## config.mk

```make
export PLATFORM = asap7
export DESIGN_NAME = example_mux
export DESIGN_NICKNAME = d
export VERILOG_FILES = /design/src/rtl/example_mux_pkg.sv /design/src/rtl/example_mux_sat_cnt.sv /design/src/rtl/example_mux.sv
export SDC_FILE = /design/constraint.sdc
export NUM_CORES = 1
export LEC_CHECK = 0
export BUFFER_PORTS_ARGS = -buffer_cell BUFx2_ASAP7_75t_R
export CAP_MARGIN = 30
export CORE_MARGIN = 1
export CORE_UTILIZATION = 40
export CORNER = BC
export DETAILED_ROUTE_END_ITERATION = 8
export GPL_TIMING_DRIVEN = 0
export PLACE_DENSITY = 0.66
export SYNTH_ARGS = -nofsm -noshare
export SYNTH_HDL_FRONTEND = slang
export SYNTH_SLANG_ARGS = --single-unit
```

## constraint.sdc

```tcl
# times in ps, capacitances in fF
create_clock -name clk -period 160 [get_ports clk]
set_input_delay 16 -clock clk [delete_from_list [all_inputs] [get_ports clk]]
set_output_delay 16 -clock clk [all_outputs]
set_load 5 [all_outputs]
```

## src/rtl/example_mux_pkg.sv

```systemverilog
// Shared constants and helpers for the example_mux registered 2:1 selector.
package example_mux_pkg;

  localparam logic SEL_D1 = 1'b0;
  localparam logic SEL_D2 = 1'b1;

  localparam int DEFAULT_WIDTH = 1;
  localparam int DEFAULT_CNT_W = 8;

  // Increment val, sticking at the all-ones value of a w-bit counter (w <= 32).
  function automatic logic [31:0] sat_inc(input logic [31:0] val, input int unsigned w);
    logic [31:0] max_val;
    max_val = (w >= 32) ? 32'hFFFF_FFFF : ((32'd1 << w) - 32'd1);
    return (val >= max_val) ? max_val : (val + 32'd1);
  endfunction

endpackage

```

## src/rtl/example_mux_sat_cnt.sv

```systemverilog
// Saturating up-counter with synchronous active-high clear and increment enable.
module example_mux_sat_cnt
  import example_mux_pkg::*;
#(
  parameter int CNT_W = DEFAULT_CNT_W
) (
  input  logic             clk,
  input  logic             clr,
  input  logic             inc,
  output logic [CNT_W-1:0] count
);

  logic [CNT_W-1:0] count_reg;
  logic [CNT_W-1:0] count_next;

  assign count_next = CNT_W'(sat_inc(32'(count_reg), CNT_W));

  always_ff @(posedge clk) begin
    if (clr) begin
      count_reg <= '0;
    end else if (inc) begin
      count_reg <= count_next;
    end
  end

  assign count = count_reg;

endmodule

```

## src/rtl/example_mux.sv

```systemverilog
// Registered 2:1 selector with valid qualifier and saturating select-switch counter.
// Define EXAMPLE_MUX_PARITY_EN to add the registered d_out_par parity output.
module example_mux
  import example_mux_pkg::*;
#(
  parameter int WIDTH = DEFAULT_WIDTH,
  parameter int CNT_W = DEFAULT_CNT_W
) (
  input  logic             clk,
  input  logic             rst,
  input  logic [WIDTH-1:0] d1,
  input  logic [WIDTH-1:0] d2,
  input  logic             sel,
  input  logic             in_valid,
  output logic [WIDTH-1:0] d_out,
  output logic             out_valid,
  output logic             sel_q,
  output logic [CNT_W-1:0] switch_count
`ifdef EXAMPLE_MUX_PARITY_EN
  ,
  output logic             d_out_par
`endif
);

  logic [WIDTH-1:0] mux_next;
  logic [WIDTH-1:0] d_out_reg;
  logic             out_valid_reg;
  logic             sel_q_reg;
  logic             switch_inc;

  genvar gi;
  generate
    for (gi = 0; gi < WIDTH; gi++) begin : g_mux_bit
      assign mux_next[gi] = (sel == SEL_D2) ? d2[gi] : d1[gi];
    end
  endgenerate

  always_ff @(posedge clk) begin
    if (rst) begin
      d_out_reg     <= '0;
      out_valid_reg <= 1'b0;
      sel_q_reg     <= SEL_D1;
    end else begin
      out_valid_reg <= in_valid;
      if (in_valid) begin
        d_out_reg <= mux_next;
        sel_q_reg <= sel;
      end
    end
  end

  // sel_q_reg starts at SEL_D1, so the first beat after reset compares against it.
  assign switch_inc = in_valid && (sel != sel_q_reg);

  example_mux_sat_cnt #(
    .CNT_W(CNT_W)
  ) u_sat_cnt (
    .clk  (clk),
    .clr  (rst),
    .inc  (switch_inc),
    .count(switch_count)
  );

`ifdef EXAMPLE_MUX_PARITY_EN
  logic d_out_par_reg;

  always_ff @(posedge clk) begin
    if (rst) begin
      d_out_par_reg <= 1'b0;
    end else if (in_valid) begin
      d_out_par_reg <= ^mux_next;
    end
  end

  assign d_out_par = d_out_par_reg;
`endif

  assign d_out     = d_out_reg;
  assign out_valid = out_valid_reg;
  assign sel_q     = sel_q_reg;

endmodule

```

Yosys cells after proc, flatten, opt, wreduce, memory -nomap -nowiden
Index checks and enable logic that the tools add are counted.
- add/sub/neg operators: 1
- $lt $le $gt $ge: 1
- equal/unequal tests: 1
- multiplexer cells: 2
- reduce and logical (&&, ||, !) cells: 1
- operators with widths (operator ; number):
    $add A8 B1 Y8 const B ; 1
    $ge A8 B8 Y1 const B ; 1
    $mux W8 ; 1
    $logic_and A1 B1 Y1 ; 1
    $mux W1 ; 1
    $ne A1 B1 Y1 ; 1
- register bits after elaboration: 11
- input bits: 6
- output and inout port bits: 11
- word-level logic and storage cells: 10

Logic depth before layout (Yosys ltp)
Gate-level depths: netlist (run 1).
- word-level depth: 2
- depth in mapped cells: 5
- gate-level depth less buffers: 4

Modules after synthesis
Synthesis (run 1) repeated with hierarchy kept, for this count alone.
- cells, all modules: 62
- area, all modules: 7.786 µm²
- by module, submodules not included (module ; times used ; cells an instance ; area each (µm²) ; seq. area each (µm²)):
    example_mux_sat_cnt ; 1 ; 45 ; 5.730 ; 2.333
    example_mux ; 1 ; 17 ; 2.056 ; 0.875

Worst setup path after synthesis (run 1)
OpenSTA, ideal clock, no wires.
- path type: register to register
- from: reg u_sat_cnt.count_reg[1] (netlist: u_sat_cnt.count[1])
- to: reg u_sat_cnt.count_reg[6] (netlist: u_sat_cnt.count[6])
- setup time: 10.1 ps
- data arrival time: 165.2 ps
- required time: 149.9 ps
- setup slack: -15.3 ps
- stages on the path, launching flop included: 5
- buffers on the path: 0
- period minus slack after synthesis: 175.3 ps
- path through: DFFHQNx1 -> OR4x1 -> OR3x2 -> OR5x1 -> OA211x2
- cells in the longest elaborated chain, start to end: 2
- elaborated cells on any way between the ends: 3
- those cells by class: add/sub: 1; order compare: 1; mux: 1
- ends and longest elaborated chain (element ; RTL line ; RTL):
    from (decl) ; example_mux_sat_cnt.sv:13 ; logic [CNT_W-1:0] count_reg;
    from (signal assigned) ; example_mux_sat_cnt.sv:22 ; count_reg <= count_next;
    $add A8 B1 Y8 / $ge A8 B8 Y1 (equally long branches) ; example_mux_pkg.sv:14 ; return (val >= max_val) ? max_val : (val + 32'd1);
    $mux W8 * ; example_mux_pkg.sv:14 ;
Mark *: on every way between the ends. The rest lies on a longest branch, timed or not.
A chain may end at the register's enable or synchronous reset.

Worst setup path in the final report (run 1)
- from: reg u_sat_cnt.count_reg[2] (netlist: u_sat_cnt.count[2])
- to: reg u_sat_cnt.count_reg[6] (netlist: u_sat_cnt.count[6])
Same word-level chain as after synthesis.

==> impl_results.md, run 1 <==
- Final Wtd Congestion: 0.492
- Register area share after synthesis: 0.400
- Grt M4 use: 0.0200
- Fin cells: about 120
- Peak VDD IR: 0.00504 V
- Io pins: 17
- Critical path peak fanout: 6
- Final Setup Violations: 0
- Synthesized cell area: about 8 sq um
- Final period util: 0.998
- Initial Util: 0.419
- Worst hold path class: in -> reg
- Sequential Power Share: 0.509
- Number of global-route vias before repair: 667
- H-tree Lvls: 1
- TritonCTS buffer count: 3
- Crit Path Category: reg -> reg
- M4 routed WL: 9 um
- DP HPWL: 107 um
- # resized after CTS: 0
- Remaining global-route overflow: 0
- Largest net degree at the start of global routing: 9
- CTS Sinks: 11
- Sw Share: 0.265
- Port bufs: 16
- M2 usage: 0.0921
- Distinct cell type count after synthesis: 21
- Height of the die: around 6.5 um
- Area share of the largest cell type after synthesis: 0.400
- Biggest area consumer among synthesized cells: DFFHQNx1
- # rows: 16
- CTS max path bufs: 2
- R2r setup slk: between 0.3 and 0.4 ps
- Flip-flop count of the largest register after layout: 8
- Total Routing Usage GR: 0.0491
- Worst skew pair latency: between 20 and 30 ps
- Ratio of cells with drive above 1 in the final layout: 0.484
- # DRC: 0
- Routed vias: about 640
- Area Overhead vs Synth: 38.4%
- Core area: about 19 sq um
- Setup_tns: 0 ps
- Leakage power: between 6 and 7 nW
- Synth warnings: 1
- Fmax: ~6300 MHz
- Top area cells in the synthesized netlist: DFFHQNx1 40%, OA211x2 8.7%, INVx1 7.6%
- Global-route wire length before repair: about 260 um
- Synth Instances: 63
- Worst-Margin Slew: 33.0 ps
- Part of the power in combinational logic: 0.170
- Register bit total from synthesis: 11
- Clock Skews: 1.63 ps
- Placed Cells: ~110
- CP Launch Type: flop
- Antenna viol nets, final: 0
- Max-slew headroom: 0.897
- M3 WL: approximately 73 um
- Sw power: 0.0570 mW
- Worst EP required: 190 ps
- Crit. End Element: flop
- Top FF cell, synth: DFFHQNx1
- RSZ-0062 raised after global routing: true
- Cell-internal power: approximately 0.16 mW
- Syn Nets: 69
- Die W: 6.48 um
- Grt M3 use: 0.0995
- TritonRoute pass-1 iters: 2
- Asr flop ratio synth: 0
- # diodes: 0
- Clock share of power: 0.321
- CTS tree: built
- Min-Delay Path Depth: 2
- Number of cells on the worst reg-to-reg path: 4
- Clk root buf: BUFx2
- Die area: roughly 42 sq um
- Layout Nets: 98
- Final Hold Fails: 0
- Min Tclk post-route: 160 ps
- DR WL/cell: about 1.2 um
- Post-Route WL: 147 um
- Maxcap violations: 0
- PwrDens: slightly below 20000 nW/um^2
- Initial drt markers: 10
- Post-layout util: 0.580
- Status: completed
- M2 wire length: ~55 um
- Clock Pin Slew Worst Setup and Hold Paths: about 16 ps
- Final Max Tran Viols: 0
- Arr. time, crit path: approximately 190 ps
- Mean Syn Cell Area: around 0.13 sq um
- Most Crowded Layer GR: M3
- Vias/cell: between 5 and 6
==> synth_stat cells (all sizes together), types with 2 or more instances <==
library cell	instances
AOI21	2
INV	14
AND2	2
DFFHQN	11
OR3	2
OA211	6
BUF	2
AOI211	2
AO21	2
NAND2	3
NOR2	4
OR4	5
XNOR2	2
==> cell usage in the layout (no fill, tap or decap) <==
cell and instances:
BUFx2 23, INVx1 14, DFFHQNx1 11, BUFx3 7, OA211x2 6, NOR2x1 4
OR4x1 3, NAND2x1 3, OR4x2 2, XNOR2x2 2, AOI21x1 2, AND2x2 2
AOI211x1 2, AO21x1 2, XOR2x2 1, OR3x2 1, OAI21x1 1, AND3x1 1
AND5x1 1, OR3x1 1, NOR3x1 1, OR5x1 1
==> layout make-up <==
type | count | area, sq um
multi-input cells | 36 | 4.05
clock buffers | 4 | 0.292
repair buffers | 24 | 1.85
flip-flops and latches | 11 | 3.21
well taps | 32 | 0.933
fillers | 121 | 8.03
plain buffers | 2 | 0.146
inverters | 14 | 0.612
==> worst max-delay path, stage by stage (launching register included) <==
cell	delay [ps]
DFFHQNx1	42
OR4x1	31
OR3x2	33
OR5x1	28
OA211x2	26
==> power groups by stage <==
stage / logic [mW] / clock network, mW / registers (mW)
after floorplan: 0.0208 / 0 / 0.114
after global placement: 0.0304 / 0 / 0.114
after detailed placement: 0.0306 / 0 / 0.114
after CTS: 0.0345 / 0.0695 / 0.110
after global routing: 0.0382 / 0.0732 / 0.110
final: 0.0365 / 0.0690 / 0.110
==> cells by family after synthesis <==
logic type                after synthesis  share of synthesized area
buffers and inverters                  16                     0.0945
and+or+nand+nor                        20                      0.249
AOI/OAI and AO/OA                      13                      0.196
xor gates and xnor gates                3                     0.0600
DFF                                    11                      0.400
==> final timing paths <==
path	start	endpoint
max	u_sat_cnt.count[2]	u_sat_cnt.count[6]
min	in_valid	out_valid
max reg2reg	u_sat_cnt.count[2]	u_sat_cnt.count[6]
min reg2reg	u_sat_cnt.count[7]	u_sat_cnt.count[7]
==> metrics by stage <==
stage | power [mW] | setup WS (ps) | hold slack, ps | cell area [sq um]
after global routing | 0.221 | -2.85 | 3.63 | 11.1
final | 0.215 | 0.303 | 4.05 | 11.1
after global placement | 0.145 | -15.3 | 29.8 | 10.1
after detailed placement | 0.145 | -15.6 | 30.2 | 10.1
after CTS | 0.214 | 1.04 | 4.00 | 10.9
after floorplan | 0.135 | -10.1 | 10.7 | 8.02
==> layer usage <==
metal | vias up | part of all wire
M2 | 333 | 0.37
M6 | 0 | 0
M5 | 0 | 0.054
M4 | 16 | 0.061
M1 | 269 | -
M7 | - | 0
M3 | 26 | 0.50
==> repair_timing <==
action / CTS / global route
endpoints found under the setup margin: 3 / 3
setup buffers: 5 / 2
pin swaps: 2 / 1
endpoints found under the hold margin: 4 / 0
hold buffers: 1 / 0
(Power assumes the default switching activity.)
==> run 2: changes to the inputs <==
Settings changed: CTS_BUF_LIST from default to BUFx8_ASAP7_75t_R, SYNTH_HIERARCHICAL from default to 1, SYNTH_MINIMUM_KEEP_SIZE from default to 0.
==> impl_results.md, run 2 <==
- Worst reg2reg endpoint: u_sat_cnt/count[5] (was u_sat_cnt.count[6])
- Commonest cells after routing, fill and taps aside: 18 x BUFx2, 16 x INVx1, 11 x DFFHQNx1, 5 x OA211x2, 5 x BUFx3 (was 23 x BUFx2, 14 x INVx1, 11 x DFFHQNx1, 7 x BUFx3, 6 x OA211x2)
- Ratio of cells with drive above 1 in the final layout: 0.466 (was 0.484)
- Placed Cells: 110 (was 111)
- PwrDens: 24500 nW/um^2 (was 19400 nW/um^2)
- Critical path peak fanout: 4 (was 6)
- Area Overhead vs Synth: 42.1% (was 38.4%)
- Asr flop ratio synth: 0 (unchanged)
- # rows: 16 (unchanged)
- Distinct cell type count after synthesis: 20 (was 21)
- Synthesized cell area: 7.79 sq um (was 8.02 sq um)
- H-tree Lvls: 1 (unchanged)
- Worst Hold Path EP: out_valid (unchanged)
- Min Tclk post-route: 164 ps (was 160 ps)
- M2 usage: 0.0792 (was 0.0921)
- DP HPWL: 98.4 um (was 107 um)
- Failing checks: negative setup slack
- Total Routing Usage GR: 0.0406 (was 0.0491)
- Reg2Reg Launch Point: sel_q (was u_sat_cnt.count[2])
- Die area: 41.1 sq um (was 42.0 sq um)
- Routed vias: 600 (was 644)
- Global-route wire length before repair: 213 um (was 261 um)
- Core area: 18.9 sq um (was 19.1 sq um)
- Register area share after synthesis: 0.412 (was 0.400)
- Top area cells in the synthesized netlist: DFFHQNx1 41%, INVx1 9.0%, XNOR2x2 8.2% (was DFFHQNx1 40%, OA211x2 8.7%, INVx1 7.6%)
- Max-slew headroom: 0.887 (was 0.897)
- Flip-flop count of the largest register after layout: 8 (unchanged)
- Number of cells on the worst reg-to-reg path: 6 (was 4)
- Post-layout util: 0.586 (was 0.580)
- Height of the die: 6.41 um (was 6.48 um)
- Worst hold path class: in -> reg (unchanged)
- TritonRoute pass-1 iters: 2 (unchanged)
- Initial drt markers: 22 (was 10)
- Grt M4 use: 0.0273 (was 0.0200)
- DR WL/cell: 1.06 um (was 1.20 um)
- Register bit total from synthesis: 11 (unchanged)
- Final Wtd Congestion: 0.462 (was 0.492)
- Final setup margin: -3.88 ps (was 0.303 ps)
- CTS Sinks: 11 (unchanged)
- Crit Path Category: reg -> reg (unchanged)
- Worst-Margin Slew: 36.2 ps (was 33.0 ps)
- Crit. End Element: flop (unchanged)
- Most Crowded Layer GR: M2 (was M3)
- Final Max Tran Viols: 0 (unchanged)
- Maxcap violations: 0 (unchanged)
- Mean Syn Cell Area: 0.126 sq um (was 0.127 sq um)
- R2r setup slk: -4 ps (was 0.3 ps)
- Clock Skews: 0.933 ps (was 1.63 ps)
- Worst EP required: 188 ps (was 190 ps)
- # diodes: 0 (unchanged)
- Final period util: 1.02 (was 0.998)
- Clk root buf: BUFx8 (was BUFx2)
- CTS tree: built (unchanged)
- Post-Route WL: 127 um (was 147 um)
- # DRC: 0 (unchanged)
- Synth cell count leaders: 16 x INVx1, 11 x DFFHQNx1, 5 x OA211x2 (was 14 x INVx1, 11 x DFFHQNx1, 6 x OA211x2)
- Layout fillers: 117 (was 121)
- Most common cell in the synthesized netlist: INVx1 (unchanged)
- Fmax: 6100 MHz (was 6260 MHz)
- Vias/cell: 5.00 (was 5.24)
- TritonCTS buffer count: 3 (unchanged)
- Fin cells: 120 (was 123)
- Initial Util: 0.412 (was 0.419)
- Hold path start: in_valid (unchanged)
- Remaining global-route overflow: 0 (unchanged)
- Final Setup Violations: 2 (was 0)
- CP Launch Type: flop (unchanged)
- Top FF cell, synth: DFFHQNx1 (unchanged)
- Io pins: 17 (unchanged)
- Biggest area consumer among synthesized cells: DFFHQNx1 (unchanged)
- Synth warnings: 33 (was 1)
- Largest net degree at the start of global routing: 7 (was 9)
- Leakage power: 6.94 nW (was 6.83 nW)
- RSZ-0062 raised after global routing: true (unchanged)
- Syn Nets: 68 (was 69)
- Antenna viol nets, final: 0 (unchanged)
- Commonest non-fill, non-tap cell in the layout: BUFx2 (unchanged)
- Layout Nets: 95 (was 98)
- CTS max path bufs: 2 (unchanged)
- Synth Instances: 62 (was 63)
- Min-Delay Path Depth: 2 (unchanged)
- Die W: 6.41 um (was 6.48 um)
- Number of global-route vias before repair: 559 (was 667)
- Worst skew pair latency: 32 ps (was 30 ps)
- Final Hold Fails: 0 (unchanged)
- Peak VDD IR: 0.00770 V (was 0.00504 V)
- Grt M3 use: 0.0694 (was 0.0995)
- Status: finished, violations left (was completed)
- Arr. time, crit path: 192 ps (was 190 ps)
- Port bufs: 16 (unchanged)
- Clock Pin Slew Worst Setup and Hold Paths: 9 ps (was 16 ps)
- Area share of the largest cell type after synthesis: 0.412 (was 0.400)
## run 2: cell types whose count changed in the layout (fill, tap and decap cells not counted), sizes merged, moves of 2 or more
cell | previous run | this run
NOR2 | 4 | 2
INV | 14 | 17
XNOR2 | 2 | 4
BUF | 30 | 26
AOI21 | 2 | 4
## run 2: worst max-delay path: stages, from the launching register on
cell,delay [ps]
DFFHQNx1,40
XNOR2x2,24
AND2x4,15
INVx4,6
OR5x1,33
OR4x1,28
AND3x1,13
## run 2: where the power goes
group          leakage [nW]  switching, mW  internal (mW)
Sequential             1.80        0.00287          0.108
Clock                 0.473         0.0389         0.0860
Combinational          4.67         0.0186         0.0168
## run 2: cell families (layout without fill, tap and decap cells)
kind of cell	Yosys count	count (layout)	share of synthesized area
compound gates	12	12	0.184
xor+xnor	4	4	0.0824
buf+inv	17	43	0.0993
flops	11	11	0.412
simple gates	18	18	0.223
## run 2: metal layers
layer  routed length, um  vias up
M1                     -      255
M2                    51      301
M3                    57       29
M4                    10       15
M5                     8        0
M6                     0        0
M7                     0        -
## run 2: metrics by stage
| step | hold slack (ps) | total power, mW | TNS (ps) | instance area, sq um | setup WS [ps] |
|---|---|---|---|---|---|
| 2_1_floorplan | 11.8 | 0.136 | -17.0 | 7.87 | -6.65 |
| 3_3_place_gp | 27.6 | 0.145 | -31.9 | 9.97 | -11.2 |
| 3_5_place_dp | 27.7 | 0.145 | -34.9 | 9.97 | -12.6 |
| 4_1_cts | 1.43 | 0.272 | -4.24 | 11.0 | -4.24 |
| 5_1_grt | 1.93 | 0.278 | -12.3 | 11.1 | -6.20 |
| 6_report | 1.20 | 0.271 | -4.20 | 11.1 | -3.88 |
## run 2: final cells by class
cell class / instances / area [sq um] / share of cell area
Multi-Input combinational cell: 34 / 3.86 / 0.349
Sequential cell: 11 / 3.21 / 0.290
Timing Repair Buffer: 22 / 1.68 / 0.152
Tap cell: 32 / 0.933 / 0.0843
Inverter: 16 / 0.744 / 0.0672
Clock buffer: 3 / 0.525 / 0.0474
Buffer: 1 / 0.0729 / 0.00659
Clock inverter: 1 / 0.0437 / 0.00395
## run 2: timing repair
item	4_1_cts	5_1_grt
hold buffers	1	0
pin swaps	1	2
setup buffers	4	1
resized for setup	0	1
endpoints found under the hold margin	1	0
gates cloned	0	0
endpoints found under the setup margin	3	4
## run 2: how the worst max path moves through the flow
stage,cells after the start,endpoint,start
after detailed placement,6,u_sat_cnt/count[5],sel_q
after CTS,6,u_sat_cnt/count[5],sel_q
final,6,u_sat_cnt/count[5],sel_q
after global placement,6,u_sat_cnt/count[5],sel_q
after floorplan,6,u_sat_cnt/count[5],sel_q
after global routing,6,u_sat_cnt/count[5],sel_q
==> run 3: changes to the inputs <==
Settings changed: MAX_ROUTING_LAYER from default to M5, PLACE_DENSITY 0.66 to default, PLACE_DENSITY_LB_ADDON from default to 0.3.
==> impl_results.md, run 3 (synthesized netlist as in run 2, its figures left out) <==
- M4 routed WL: 7 um (was 10 um)
- Critical path peak fanout: 3 (was 4)
- Initial Util: 0.412 (unchanged)
- Area after DPL: 9.97 sq um (unchanged)
- Antenna viol nets, final: 0 (unchanged)
- Design Power: 0.272 mW (was 0.271 mW)
- Setup_tns: -3.05 ps (was -4.20 ps)
- TritonRoute pass-1 iters: 2 (unchanged)
- Worst path depth: 6 (unchanged)
- Worst-Margin Slew: 35.7 ps (was 36.2 ps)
- Remaining global-route overflow: 0 (unchanged)
- Commonest non-fill, non-tap cell in the layout: BUFx2 (unchanged)
- Worst reg2reg endpoint: u_sat_cnt/count[5] (unchanged)
- Largest net degree at the start of global routing: 7 (unchanged)
- Layout fillers: 106 (was 117)
- Setup crit end: u_sat_cnt/count[5] (unchanged)
- Clock Pin Slew Worst Setup and Hold Paths: 9 ps (about the same)
- # DRC: 0 (unchanged)
- Final Max Tran Viols: 0 (unchanged)
- Global-route wire length before repair: 216 um (was 213 um)
- Worst EP required: 188 ps (about the same)
- Height of the die: 6.41 um (unchanged)
- Clk root buf: BUFx8 (unchanged)
- PwrDens: 24500 nW/um^2 (about the same)
- Ratio of cells with drive above 1 in the final layout: 0.477 (was 0.466)
- Crit path buffers/inverters: 1 (unchanged)
- DP Worst Slack: -11.9 ps (was -12.6 ps)
- Slowest-stage cell, CP: DFFHQNx1 (unchanged)
- Failing checks: negative setup slack (unchanged)
- M2 wire length: 55 um (was 51 um)
- Area Overhead vs Synth: 42.1% (unchanged)
- DP HPWL: 97.5 um (was 98.4 um)
- M3 WL: 55 um (was 57 um)
- Io pins: 17 (unchanged)
- Reg2Reg Launch Point: sel_q (unchanged)
- Initial drt markers: 9 (was 22)
- DR WL/cell: 1.04 um (was 1.06 um)
- Post-route cell area: 11.1 sq um (unchanged)
- Number of global-route vias before repair: 560 (was 559)
- # rows: 16 (unchanged)
- Layout Nets: 95 (unchanged)
- Number of cells on the worst reg-to-reg path: 6 (unchanged)
- Peak VDD IR: 0.00721 V (was 0.00770 V)
- Leakage power: 6.95 nW (was 6.94 nW)
- Critical path origin: sel_q (unchanged)
- Fmax: 6130 MHz (was 6100 MHz)
- Delay-heaviest family, CP: simple AND/OR/NAND/NOR gates (unchanged)
- CTS tree: built (unchanged)
- Post-layout util: 0.586 (unchanged)
- Worst skew pair latency: 32 ps (about the same)
- Min Tclk post-route: 163 ps (was 164 ps)
- Maxcap violations: 0 (unchanged)
- Routed vias: 587 (was 600)
- Max incr delay on CP: 41 ps (was 40 ps)
- Cells along the critical path: XNOR2x2 -> AND2x4 -> INVx3 -> OR5x1 -> OR4x1 -> AND3x1 (was XNOR2x2 -> AND2x4 -> INVx4 -> OR5x1 -> OR4x1 -> AND3x1)
- Final Wtd Congestion: 0.497 (was 0.462)
- Post-Route WL: 125 um (was 127 um)
- Max-slew headroom: 0.888 (was 0.887)
- Port bufs: 16 (unchanged)
- Arr. time, crit path: 191 ps (was 192 ps)
- Final Hold Fails: 0 (unchanged)
- Final setup margin: -3.05 ps (was -3.88 ps)
- # diodes: 0 (unchanged)
- Total Routing Usage GR: 0.0533 (was 0.0406)
- Core area: 18.9 sq um (unchanged)
- Final period util: 1.02 (about the same)
- Die W: 6.41 um (unchanged)
- Commonest cells after routing, fill and taps aside: 18 x BUFx2, 16 x INVx1, 10 x DFFHQNx1, 5 x OA211x2, 5 x BUFx3 (was 18 x BUFx2, 16 x INVx1, 11 x DFFHQNx1, 5 x OA211x2, 5 x BUFx3)
- H-tree Lvls: 1 (unchanged)
- RSZ-0062 raised after global routing: true (unchanged)
- Die area: 41.1 sq um (unchanged)
- Flip-flop count of the largest register after layout: 8 (unchanged)
- CP Launch Type: flop (unchanged)
- CTS Sinks: 11 (unchanged)
- Worst hold path class: in -> reg (unchanged)
- Clock Skews: 0.886 ps (was 0.933 ps)
- Crit. End Element: flop (unchanged)
- Final Setup Violations: 1 (was 2)
- Status: finished, violations left (unchanged)
- TritonCTS buffer count: 3 (unchanged)
- CTS max path bufs: 2 (unchanged)
- Vias/cell: 4.89 (was 5.00)
- R2r setup slk: -3 ps (was -4 ps)
- Crit Path Category: reg -> reg (unchanged)
==> run 3: timing repair <==
action                     in CTS  in global routing
gates resized for setup         1                  0
setup buffers                   4                  1
setup endpoints to repair       3                  5
hold buffers                    1                  0
hold endpoints to repair        1                  0
pin swaps                       2                  2
==> run 3: through the flow <==
| stage | hold WS (ps) | std cells |
|---|---|---|
| CTS | 1.69 | 119 |
| global placement | 27.4 | 110 |
| floorplan | 11.8 | 62 |
| global route | 2.06 | 120 |
| finish | 1.39 | 120 |
| detailed placement | 27.1 | 110 |
==> run 3: report_power, final <==
| part | total [mW] | switching (mW) | internal [mW] | leakage [nW] |
|---|---|---|---|---|
| combinational | 0.0354 | 0.0185 | 0.0169 | 4.64 |
| sequential | 0.111 | 0.00291 | 0.108 | 1.84 |
| clock | 0.125 | 0.0389 | 0.0860 | 0.473 |
==> run 3: cell type report <==
type,count,area [sq um],area share
tap,32,0.933,0.0843
sequential,11,3.22,0.291
clock buffer,3,0.525,0.0474
clock inverter,1,0.0437,0.00395
inverter,16,0.729,0.0659
buffer,1,0.0729,0.00659
timing repair buffer,22,1.68,0.152
multi-input combinational,34,3.86,0.349
==> run 3: worst min-delay path by stage <==
stage,startpoint,endpoint,slack (ps),cells after the start
after floorplan,rst,d_out,12,1
after global routing,in_valid,out_valid,2,2
after detailed placement,rst,d_out,27,2
after global placement,rst,d_out,27,2
final,in_valid,out_valid,1,2
after CTS,in_valid,out_valid,2,2
==> run 3: per-layer routing <==
metal	part of all wire	track usage
M6	0	-
M7	0	-
M3	0.44	0.0702
M2	0.44	0.0902
M5	0.048	0.0248
M4	0.056	0.0182
